### src/rtl/piano_keys_pkg.sv
// Shared constants and types for the pushbutton front end.
package piano_keys_pkg;

    // Number of pushbutton channels on the board.
    localparam int NUM_KEYS                = 4;

    // System clock frequency in Hz.
    localparam int CLK_HZ                  = 50_000_000;

    // 10 ms qualification window at CLK_HZ.
    localparam int DEBOUNCE_CYCLES_DEFAULT = CLK_HZ / 100;

    // Per-channel debounce FSM states.
    // STABLE means the output agrees with the sample.
    // QUALIFY means a disagreement is being counted.
    typedef enum logic [0:0] {
        STABLE  = 1'b0,
        QUALIFY = 1'b1
    } dbn_state_t;

endpackage : piano_keys_pkg

### src/rtl/key_debounce_cell.sv
// One debounce channel.
// It has a two-flop synchronizer, polarity normalisation and a counting
// STABLE/QUALIFY FSM. The FSM drives a registered clean level and a
// registered busy flag.
module key_debounce_cell
    import piano_keys_pkg::*;
#(
    parameter int DEBOUNCE_CYCLES = DEBOUNCE_CYCLES_DEFAULT,
    parameter int ACTIVE_LOW      = 1
) (
    input  logic clk,
    input  logic resetn,
    input  logic i_key,
    output logic o_clean,
    output logic o_busy
);

    // Wide enough to hold DEBOUNCE_CYCLES itself, so the counter cannot wrap.
    localparam int               CNT_W    = $clog2(DEBOUNCE_CYCLES + 1);
    localparam logic [CNT_W-1:0] CNT_ZERO = '0;
    localparam logic [CNT_W-1:0] CNT_ONE  = CNT_W'(1);
    // This count is the last one before the mismatch tally reaches DEBOUNCE_CYCLES.
    localparam logic [CNT_W-1:0] CNT_LAST = CNT_W'(DEBOUNCE_CYCLES - 1);
    // Pin level of a released button.
    localparam logic             PIN_IDLE = (ACTIVE_LOW != 0) ? 1'b1 : 1'b0;
    // With a one-cycle window the first mismatch already qualifies.
    localparam bit               ONE_SHOT = (DEBOUNCE_CYCLES == 1);

    logic             r_sync1;
    logic             r_sync2;
    dbn_state_t       r_state;
    logic [CNT_W-1:0] r_cnt;
    logic             r_clean;
    logic             r_busy;

    logic             w_sample;
    logic             w_mismatch;
    dbn_state_t       w_state_next;
    logic [CNT_W-1:0] w_cnt_next;
    logic             w_clean_next;

    // Two-flop synchronizer for the asynchronous pin. It rests at the released level.
    // NOTE: non-blocking assignments let r_sync2 take the old r_sync1, so this really is two stages.
    always_ff @(posedge clk or negedge resetn) begin
        if (!resetn) begin
            r_sync1 <= PIN_IDLE;
            r_sync2 <= PIN_IDLE;
        end else begin
            r_sync1 <= i_key;
            r_sync2 <= r_sync1;
        end
    end

    // XOR with the idle level turns the synchronized pin into an active-high sample.
    assign w_sample   = r_sync2 ^ PIN_IDLE;
    assign w_mismatch = (w_sample != r_clean);

    // Next-state logic: count consecutive disagreements, and reject any gap.
    // NOTE: every output gets a default before the case, so no path can infer a latch.
    always_comb begin
        w_state_next = r_state;
        w_cnt_next   = r_cnt;
        w_clean_next = r_clean;
        case (r_state)
            STABLE: begin
                if (w_mismatch) begin
                    if (ONE_SHOT) begin
                        w_clean_next = w_sample;
                        w_cnt_next   = CNT_ZERO;
                    end else begin
                        w_state_next = QUALIFY;
                        w_cnt_next   = CNT_ONE;
                    end
                end else begin
                    w_cnt_next = CNT_ZERO;
                end
            end
            QUALIFY: begin
                if (!w_mismatch) begin
                    // Glitch reject: the sample went back before the window expired.
                    w_state_next = STABLE;
                    w_cnt_next   = CNT_ZERO;
                end else if (r_cnt >= CNT_LAST) begin
                    // This edge is mismatch number DEBOUNCE_CYCLES, so commit the change.
                    w_clean_next = w_sample;
                    w_state_next = STABLE;
                    w_cnt_next   = CNT_ZERO;
                end else begin
                    w_cnt_next = r_cnt + CNT_ONE;
                end
            end
            default: begin
                w_state_next = STABLE;
                w_cnt_next   = CNT_ZERO;
            end
        endcase
    end

    // Channel state registers.
    // Busy is registered from the next count, so it always equals (r_cnt != 0).
    // NOTE: every flop here has an async reset, so a reset mid-qualification drops the pending change.
    always_ff @(posedge clk or negedge resetn) begin
        if (!resetn) begin
            r_state <= STABLE;
            r_cnt   <= CNT_ZERO;
            r_clean <= 1'b0;
            r_busy  <= 1'b0;
        end else begin
            r_state <= w_state_next;
            r_cnt   <= w_cnt_next;
            r_clean <= w_clean_next;
            r_busy  <= (w_cnt_next != CNT_ZERO);
        end
    end

    assign o_clean = r_clean;
    assign o_busy  = r_busy;

endmodule : key_debounce_cell

### src/rtl/key_debouncer.sv
// Debouncer for a bank of pushbuttons.
// It uses one independent key_debounce_cell per channel.
// key_clean feeds the press/hold/release edge detector downstream.
module key_debouncer #(
    parameter int NUM_KEYS        = piano_keys_pkg::NUM_KEYS,
    parameter int DEBOUNCE_CYCLES = piano_keys_pkg::DEBOUNCE_CYCLES_DEFAULT,
    parameter int ACTIVE_LOW      = 1
) (
    input  logic                clk,
    input  logic                resetn,
    input  logic [NUM_KEYS-1:0] KEY,
    output logic [NUM_KEYS-1:0] key_clean,
    output logic [NUM_KEYS-1:0] key_busy
);

    // One channel per key. No state is shared, so the keys never interact.
    for (genvar g = 0; g < NUM_KEYS; g++) begin : g_chan
        key_debounce_cell #(
            .DEBOUNCE_CYCLES (DEBOUNCE_CYCLES),
            .ACTIVE_LOW      (ACTIVE_LOW)
        ) u_cell (
            .clk     (clk),
            .resetn  (resetn),
            .i_key   (KEY[g]),
            .o_clean (key_clean[g]),
            .o_busy  (key_busy[g])
        );
    end

endmodule : key_debouncer

### config.mk
export PLATFORM = ihp-sg13g2
export DESIGN_NAME = key_debouncer
export DESIGN_NICKNAME = d
export VERILOG_FILES = /design/src/rtl/piano_keys_pkg.sv /design/src/rtl/key_debounce_cell.sv /design/src/rtl/key_debouncer.sv
export SDC_FILE = /design/constraint.sdc
export NUM_CORES = 1
export LEC_CHECK = 0
export BUFFER_PORTS_ARGS = -buffer_cell sg13g2_buf_2
export CAP_MARGIN = 20
export CORE_MARGIN = 25
export CORE_UTILIZATION = 32
export CTS_BUF_LIST = sg13g2_buf_8
export CTS_CLUSTER_DIAMETER = 100
export DETAILED_ROUTE_END_ITERATION = 7
export HOLD_SLACK_MARGIN = 0.1
export PLACE_DENSITY_LB_ADDON = 0.15
export SLEW_MARGIN = 20
export SYNTH_ARGS = -nofsm -noshare
export SYNTH_HDL_FRONTEND = slang
export SYNTH_SLANG_ARGS = --single-unit
### constraint.sdc
create_clock -name clk -period 2.1 [get_ports clk]
set_clock_uncertainty 0.05 [all_clocks]
set_input_delay 0.315 -clock clk [delete_from_list [all_inputs] [get_ports clk]]
set_output_delay 0.315 -clock clk [all_outputs]
set_load 0.1 [all_outputs]
==> results of run 1 <==
## worst max-delay path, stage by stage (launching register included)
cell and delay (ns):
dfrbpq_1 0.23, nand4_1 0.41, or4_1 0.32, or3_1 0.14
a221oi_1 0.13
## power by group
part	internal, mW	switching [mW]
clock network	0.595	0.447
logic	0.0261	0.0670
registers	2.39	0.0175
## flip-flops by register name, summed over array words and instances, names as in the netlist
name,flops
g_chan.u_cell.o_busy,4
g_chan.u_cell.r_sync1,4
g_chan.u_cell.o_clean,4
g_chan.u_cell.r_sync2,4
g_chan.u_cell.r_cnt,76
## per-layer routing
layer	vias to the layer above	global-route usage (%)
Metal5	-	0
Metal4	0	0
Metal3	36	6.68
Metal2	1688	9.73
Metal1	1895	-
## cells in the final DEF, fill, tap and decap left out, drive strengths merged, types with 13 or more instances in the layout
cell,instances
buf,70
a221oi,13
xor2,21
xnor2,43
nand4,17
nand3,15
nor3,61
nor4,21
and2,15
o21ai,15
inv,32
a21oi,23
nand2,27
dfrbpq,92
## cell families (layout without fill, tap and decap cells)
kind of cell | Yosys count | after routing | synth area share (%)
AOI/OAI and AO/OA | 58 | 58 | 6.97
xor gates and xnor gates | 64 | 64 | 10.1
buffers and inverters | 77 | 102 | 7.65
DFF | 92 | 92 | 49.2
muxes | 3 | 3 | 0.595
and+or+nand+nor | 212 | 212 | 25.4
## final timing paths
path | startpoint | end | slack (ns) | cells past startpoint
min | KEY[1] | g_chan[1].u_cell.r_sync1 | 0.13 | 2
max | g_chan[3].u_cell.r_cnt[0] | g_chan[3].u_cell.r_cnt[17] | 0.69 | 4
max reg2reg | g_chan[3].u_cell.r_cnt[0] | g_chan[3].u_cell.r_cnt[17] | 0.69 | 4
min reg2reg | g_chan[2].u_cell.r_sync1 | g_chan[2].u_cell.r_sync2 | 0.14 | 0
min in group asynchronous | resetn | g_chan[0].u_cell.r_cnt[13] | 0.28 | 1
max in group asynchronous | resetn | g_chan[1].u_cell.r_cnt[0] | 1.17 | 3
## final cells by class
class	count	area, µm²
Fill cell	1837	18600
Multi-Input combinational cell	337	3950
Timing Repair Buffer	53	408
Inverter	28	152
Clock inverter	4	21.8
Clock buffer	17	401
Sequential cell	92	4510
==> flow_summary.toml, run 1 <==
[routing]
highest_layer = "Metal4"
wire_per_inst_um = 25.6
routed-via-count = 3619
wirelength_mm = 13.6
metal3_length_mm = 6.28
ant_nets = 0
firstDrtPassIters = 4
vias_per_cell = 6.82
drt_iter0_drc = 168
wl_metal2_mm = 7.19
metal4_length_um = 156
drc_errors = 0

[cts]
cts_resized = 0
tritoncts = "done"
cts_hold_buf = 0
path_clk_slew_ns = 0.03
cts_setup_buffers = 0
numCtsBuffers = 17
htree_num_levels = 4
cts_sinks = 92
cts_buffer_depth = 2
insertion_delay_ns = 0.23
cts-root-buf = "buf_8"

[floorplan]
std_cell_rows = 44
dieArea_um2 = 48000
io_pins = 14
die-width_um = 219
taps = 0
die_y_um = 219
start_util_pct = 32.7
core_um2 = 28000

[sta]
fin_crit_sh_pct = 67.3
drv_slew = 0
finalWorstPathRequiredPeriod_ns = 1.41
slew_headroom_pct = 82.7
rsz0062_at_grt = "no"
setup_violations = 0
whs_ns = 0.134
tightest_slew_ns = 0.435
layout_setup_ws_ns = 0.687
drv_fanout = 1
tns_ns = 0
fmax_mhz = 708
hold_violations = 0

[synth]
ys_warn_count = 1
synthCells = 506
yosys.area.top_type = "dfrbpq_1"
ys_types = 33
ys_seq_area_share_pct = 49.2
netlist.area_leader.share_pct = 49.2
syn_area_per_cell_um2 = 18.1
ys_ff_latch = 92
yosysMostFrequentCell = "dfrbpq_1"
synth_ff_type = "dfrbpq_1"
synth_common_cells = "dfrbpq_1, xnor2_1, nor3_1"
synthTopCellsByArea = "dfrbpq_1, xnor2_1, nor3_2, xor2_1, nor3_1"
syn_nets = 512
synth_area_um2 = 9160

[placed_design]
hpwl_mm = 10.0
io_buffers = 13
pre_cts_ws_ns = 0.658
gp_congestion = 0.466
dp_cells = 510
dpl_cell_area_um2 = 9020

[power_and_ir_drop]
powerDensity_nw_per_um2 = 375
peakVddDrop_mv = 9.29
finalPower_mw = 3.54
leakagePower_nw = 1190

[critical_path]
critical_path_class = "flip-flop to flip-flop"
arrival_ns = 1.46
endpoint_kind = "flip-flop"
crit_fanout = 8
crit_required_ns = 2.14
critPathLaunchType = "flip-flop"

[final_layout]
final_layout_size_suffix_gt1_share_pct = 12.8
final_cells = 531
postLayoutCellArea_um2 = 9440
finish.utilization_pct = 33.7
nets = 535
n_antenna_cell = 0
synthToLayoutAreaGrowth_pct = 3.09

[global_routing]
grt_pass1_wl_mm = 22.8
grt_antenna_before_repair = 0
grt_pass1_vias = 3794
grt-ovfl-total = 0
grt_max_degree = 17
track_usage_pct = 4.03

[min_path]
hold_path_class = "input pin to flip-flop"

[run]
maxCapViolCount = 0

[outcome]
status = "finished with violations"
violations = "max-fanout violations"
(Power assumes the default switching activity.)
==> inputs of run 2 (changes only) <==
==> constraint.sdc (replaced) <==
create_clock -name clk -period 1.4 [get_ports clk]
set_clock_uncertainty 0.05 [all_clocks]
set_input_delay 0.21 -clock clk [delete_from_list [all_inputs] [get_ports clk]]
set_output_delay 0.21 -clock clk [all_outputs]
set_load 0.1 [all_outputs]
==> run 2 against run 1 <==
The flow still finishes with violations (max-fanout violations); combinational power increased by 61%; core utilization rose by 0.67 points; total power increased by 50%; register-to-register slack got worse by 0.54 ns; die area is the same; count of clock-buffer cells in the layout unchanged; setup slack worse by 0.54 ns; worst hold slack improved by 0.010 ns; clock power rose by 49%; cell count grew 3.0%.
==> flow_summary.toml, run 2 (same netlist as run 1, synthesis figures left out) <==
[critical_path]
r2r_cells = 5
r2r_end = "g_chan[1].u_cell.r_cnt[4]"
cp_top_family = "compound AO/OA/AOI/OAI gates"
critPathLaunchType = "flip-flop"
r2r_start = "g_chan[1].u_cell.r_cnt[5]"
endpoint_kind = "flip-flop"
critical_path_class = "flip-flop to flip-flop"
max_stage_delay_ns = 0.23
path_cells = "or3_1, a221oi_1, a21oi_2, buf_2, nor3_1"
crit_fanout = 6
regToRegSetupSlack_ns = 0.14
crit_slowest_cell = "a221oi_1"
critPathBufInv = 1
arrival_ns = 1.31
crit_required_ns = 1.45

[final_layout]
largest_reg_flops = 76
synthToLayoutAreaGrowth_pct = 5.13
regMostFlops = "g_chan.u_cell.r_cnt"
layout_commonest_cell = "dfrbpq_1"
final_layout_size_suffix_gt1_share_pct = 14.4
n_antenna_cell = 0
postLayoutCellArea_um2 = 9630
nets = 551
final_cell_mix = "dfrbpq_1, xnor2_1, buf_1"

[global_routing]
grt_pass1_wl_mm = 22.5
track_usage_pct = 3.97
grt_pass1_vias = 3748
grt_antenna_before_repair = 0
grt-ovfl-total = 0
grt_max_degree = 17

[routing]
wire_per_inst_um = 25.1
routed-via-count = 3639
ant_nets = 0
firstDrtPassIters = 4
drc_errors = 0
wirelength_mm = 13.7
drt_iter0_drc = 248
vias_per_cell = 6.65

[floorplan]
io_pins = 14
taps = 0
std_cell_rows = 44
start_util_pct = 32.7
die_y_um = 219
core_um2 = 28000
dieArea_um2 = 48000
die-width_um = 219

[min_path]
whs_endpoint = "g_chan[2].u_cell.r_sync2"
holdPathStages = 0
hold_path_class = "flip-flop to flip-flop"
hold_start = "g_chan[2].u_cell.r_sync1"

[cts]
cts-root-buf = "buf_8"
htree_num_levels = 4
cts_resized = 0
tritoncts = "done"
insertion_delay_ns = 0.24
cts_sinks = 92
numCtsBuffers = 17
path_clk_slew_ns = 0.03
cts_buffer_depth = 2

[power_and_ir_drop]
powerDensity_nw_per_um2 = 552
leakagePower_nw = 1190
peakVddDrop_mv = 7.00

[sta]
setup_violations = 0
hold_violations = 0
drv_fanout = 1
rsz0062_at_grt = "no"
fmax_mhz = 795
fin_crit_sh_pct = 89.8
tightest_slew_ns = 0.238
slew_headroom_pct = 90.5
tns_ns = 0
finalWorstPathRequiredPeriod_ns = 1.26
drv_slew = 0

[placed_design]
gp_congestion = 0.467
hpwl_mm = 9.87
dpl_cell_area_um2 = 9120
io_buffers = 13

[run]
maxCapViolCount = 0

[outcome]
status = "finished with violations"
violations = "max-fanout violations"
-- run 2: cell count changes in the layout (fill, tap and decap cells not counted) --
cell | previous run | this run
buf_2 | 13 | 23
buf_8 | 17 | 18
buf_1 | 40 | 41
dlygate4sd3_1 | 0 | 4
-- run 2: timing repair --
item / 4_1_cts / 5_1_grt
hold buffers: 4 / 0
endpoints found under the hold margin: 4 / 0
setup buffers: 0 / 2
endpoints found under the setup margin: 0 / 2
-- run 2: power by group --
part	total [mW]	internal, mW	switching [mW]
sequential	3.61	3.58	0.0260
combinational	0.150	0.0479	0.102
clock	1.55	0.893	0.658
-- run 2: final cells by class --
type / count / area, µm²
sequential: 92 / 4510
clock inverter: 4 / 21.8
clock buffer: 17 / 401
fill: 1802 / 18400
inverter: 28 / 152
multi-input combinational: 337 / 3950
timing repair buffer: 69 / 595
-- run 2: per-layer routing --
| metal | vias up | routed length, µm | share of wire [%] | GRT usage [%] |
|---|---|---|---|---|
| Metal4 | 0 | 120 | 0.87 | 0 |
| Metal2 | 1680 | 7430 | 54 | 9.59 |
| Metal1 | 1919 | - | - | - |
| Metal5 | - | 0 | 0 | 0 |
| Metal3 | 40 | 6180 | 45 | 6.61 |
-- run 2: through the flow --
step / power, mW / instances / hold WS (ns) / utilization, % / setup WS, ns
after floorplan: 3.72 / 506 / 0.134 / - / 0.282
after global placement: 3.79 / 520 / 0.136 / 32.6 / 0.0991
after detailed placement: 3.79 / 520 / 0.136 / 32.6 / 0.0833
after CTS: 5.38 / 545 / 0.146 / 34.3 / 0.0761
after global routing: 5.49 / 547 / 0.152 / 34.3 / 0.0474
final: 5.31 / 547 / 0.144 / 34.3 / 0.143
-- run 2: how the worst max path moves through the flow --
stage,startpoint,endpoint,slack [ns],cells past startpoint
3_5_place_dp,g_chan[3].u_cell.r_cnt[5],g_chan[3].u_cell.r_cnt[4],0.08,5
6_report,g_chan[1].u_cell.r_cnt[5],g_chan[1].u_cell.r_cnt[4],0.14,5
5_1_grt,g_chan[2].u_cell.r_cnt[0],g_chan[2].u_cell.r_cnt[17],0.05,4
3_3_place_gp,g_chan[3].u_cell.r_cnt[5],g_chan[3].u_cell.r_cnt[1],0.1,5
2_1_floorplan,g_chan[3].u_cell.r_cnt[0],g_chan[3].u_cell.r_cnt[17],0.28,5
4_1_cts,g_chan[3].u_cell.r_cnt[0],g_chan[3].u_cell.r_cnt[1],0.08,5
==> inputs of run 3 (changes only) <==
--- a/config.mk
+++ b/config.mk
@@ -7,7 +7,6 @@
 export LEC_CHECK = 0
 export BUFFER_PORTS_ARGS = -buffer_cell sg13g2_buf_2
 export CAP_MARGIN = 20
-export CORE_MARGIN = 25
 export CORE_UTILIZATION = 32
 export CTS_BUF_LIST = sg13g2_buf_8
 export CTS_CLUSTER_DIAMETER = 100
==> constraint.sdc (replaced) <==
create_clock -name clk -period 1.1 [get_ports clk]
set_clock_uncertainty 0.05 [all_clocks]
set_input_delay 0.165 -clock clk [delete_from_list [all_inputs] [get_ports clk]]
set_output_delay 0.165 -clock clk [all_outputs]
set_load 0.1 [all_outputs]
==> run 3 against run 2 <==
The run ends with max-fanout violations, negative setup slack unresolved; combinational power up 91%; die area is 13% lower; clock power grew 33%; global-route usage up 1.3 points; wire length grew 14%; design area up 18%; setup slack worse by 0.22 ns; core utilization increased by 6.3 points; critical endpoint is now g_chan[0].u_cell.r_cnt[18].
==> flow_summary.toml, run 3 (same netlist as run 1, synthesis figures left out) <==
[global_routing]
grt_pass1_wl_mm = 25.8
grt_pass1_vias = 4199
grt-ovfl-total = 0
grt_max_degree = 17
grt_antenna_before_repair = 0
track_usage_pct = 5.24

[cts]
numCtsBuffers = 17
insertion_delay_ns = 0.24
tritoncts = "done"
cts-root-buf = "buf_8"
htree_num_levels = 4
cts_sinks = 92
cts_buffer_depth = 2
path_clk_slew_ns = 0.03

[critical_path]
r2r_cells = 6
critPathLaunchType = "flip-flop"
critical_path_class = "flip-flop to flip-flop"
max_stage_delay_ns = 0.19
crit_fanout = 7
arrival_ns = 1.23
endpoint_kind = "flip-flop"
crit_slowest_cell = "dfrbpq_1"
path_cells = "buf_2, and4_1, a21oi_2, o21ai_1, buf_4, a22oi_1"
crit_required_ns = 1.16

[power_and_ir_drop]
peakVddDrop_mv = 4.41
leakagePower_nw = 1090
powerDensity_nw_per_um2 = 608
finalPower_mw = 6.93

[routing]
drt_iter0_drc = 203
wirelength_mm = 15.7
routed-via-count = 4014
ant_nets = 0
wire_per_inst_um = 23.0
firstDrtPassIters = 4
drc_errors = 0
vias_per_cell = 5.88

[min_path]
holdPathStages = 0
hold_path_class = "flip-flop to flip-flop"

[placed_design]
hpwl_mm = 10.9
dp_cells = 611
gp_congestion = 0.449
pre_cts_ws_ns = -0.0738
io_buffers = 13
dpl_cell_area_um2 = 9930

[floorplan]
taps = 0
start_util_pct = 32.7
std_cell_rows = 44
die_y_um = 204
core_um2 = 28000
die-width_um = 204
io_pins = 14
dieArea_um2 = 41700

[outcome]
violations = "max-fanout violations, negative setup slack"
status = "finished with violations"

[sta]
tightest_slew_ns = 0.237
layout_setup_ws_ns = -0.0750
fmax_mhz = 851
drv_slew = 0
setup_violations = 46
hold_violations = 0
whs_ns = 0.143
finalWorstPathRequiredPeriod_ns = 1.17
drv_fanout = 1
tns_ns = -1.53
slew_headroom_pct = 90.6
fin_crit_sh_pct = 107
rsz0062_at_grt = "yes"

[final_layout]
final_layout_size_suffix_gt1_share_pct = 28.8
finish.utilization_pct = 40.7
n_antenna_cell = 0
final_cells = 683
fillers = 1737
final_cell_mix = "buf_1, dfrbpq_1, nor3_2"
nets = 676
regMostFlops = "g_chan.u_cell.r_cnt"
largest_reg_flops = 76
synthToLayoutAreaGrowth_pct = 24.5
postLayoutCellArea_um2 = 11400
layout_commonest_cell = "buf_1"

[run]
maxCapViolCount = 0
run 3: cell types whose count changed in the layout (fill, tap and decap cells not counted), moves of 18 or more:
cell and delta:
buf_1 +79, dfrbpq_1 -19, nor3_2 +21, dfrbpq_2 +19, nor3_1 -21, buf_2 +18
run 3: layer usage:
layer   routed length (µm)  GRT usage (%)  vias to the layer above
Metal1                   -              -                     2191
Metal2                9130           13.6                     1789
Metal3                6420           7.92                       34
Metal4                 150              0                        0
Metal5                   0              0                        -
run 3: worst paths after layout:
| path | from | end | slack (ns) |
|---|---|---|---|
| min | g_chan[3].u_cell.r_sync1 | g_chan[3].u_cell.r_sync2 | 0.14 |
| min reg2reg | g_chan[3].u_cell.r_sync1 | g_chan[3].u_cell.r_sync2 | 0.14 |
| min in group asynchronous | resetn | g_chan[2].u_cell.r_cnt[11] | 0.19 |
| max | g_chan[0].u_cell.r_cnt[3] | g_chan[0].u_cell.r_cnt[18] | -0.07 |
| max reg2reg | g_chan[0].u_cell.r_cnt[3] | g_chan[0].u_cell.r_cnt[18] | -0.07 |
| max in group asynchronous | resetn | g_chan[0].u_cell.r_cnt[5] | 0.51 |
run 3: final cells by class:
cell class | instances | area, µm² | area share (%)
clock buffer | 17 | 401 | 3.52
clock inverter | 15 | 81.6 | 0.716
timing repair buffer | 194 | 1880 | 16.5
sequential | 92 | 4540 | 39.8
multi-input combinational | 337 | 4340 | 38.1
inverter | 28 | 152 | 1.34
run 3: timing repair:
action / in CTS / in global routing
hold buffers: 4 / 0
setup buffers: 15 / 22
gates resized for setup: 69 / 40
cloned: 0 / 0
endpoints found under the hold margin: 4 / 0
endpoints found under the setup margin: 73 / 81
pin swaps: 75 / 57
run 3: critical path, delay by kind of cell, from the launching register on:
kind                   cells  cell delay [ns]
AO/OA/AOI/OAI              3             0.34
flip-flops                 1             0.19
AND/OR/NAND/NOR            1             0.19
buffers and inverters      2             0.28
run 3: power breakdown:
group          switching, mW  internal (mW)
Clock                  0.887           1.17
Sequential            0.0212           4.56
Combinational          0.171          0.114
Total                   1.08           5.85
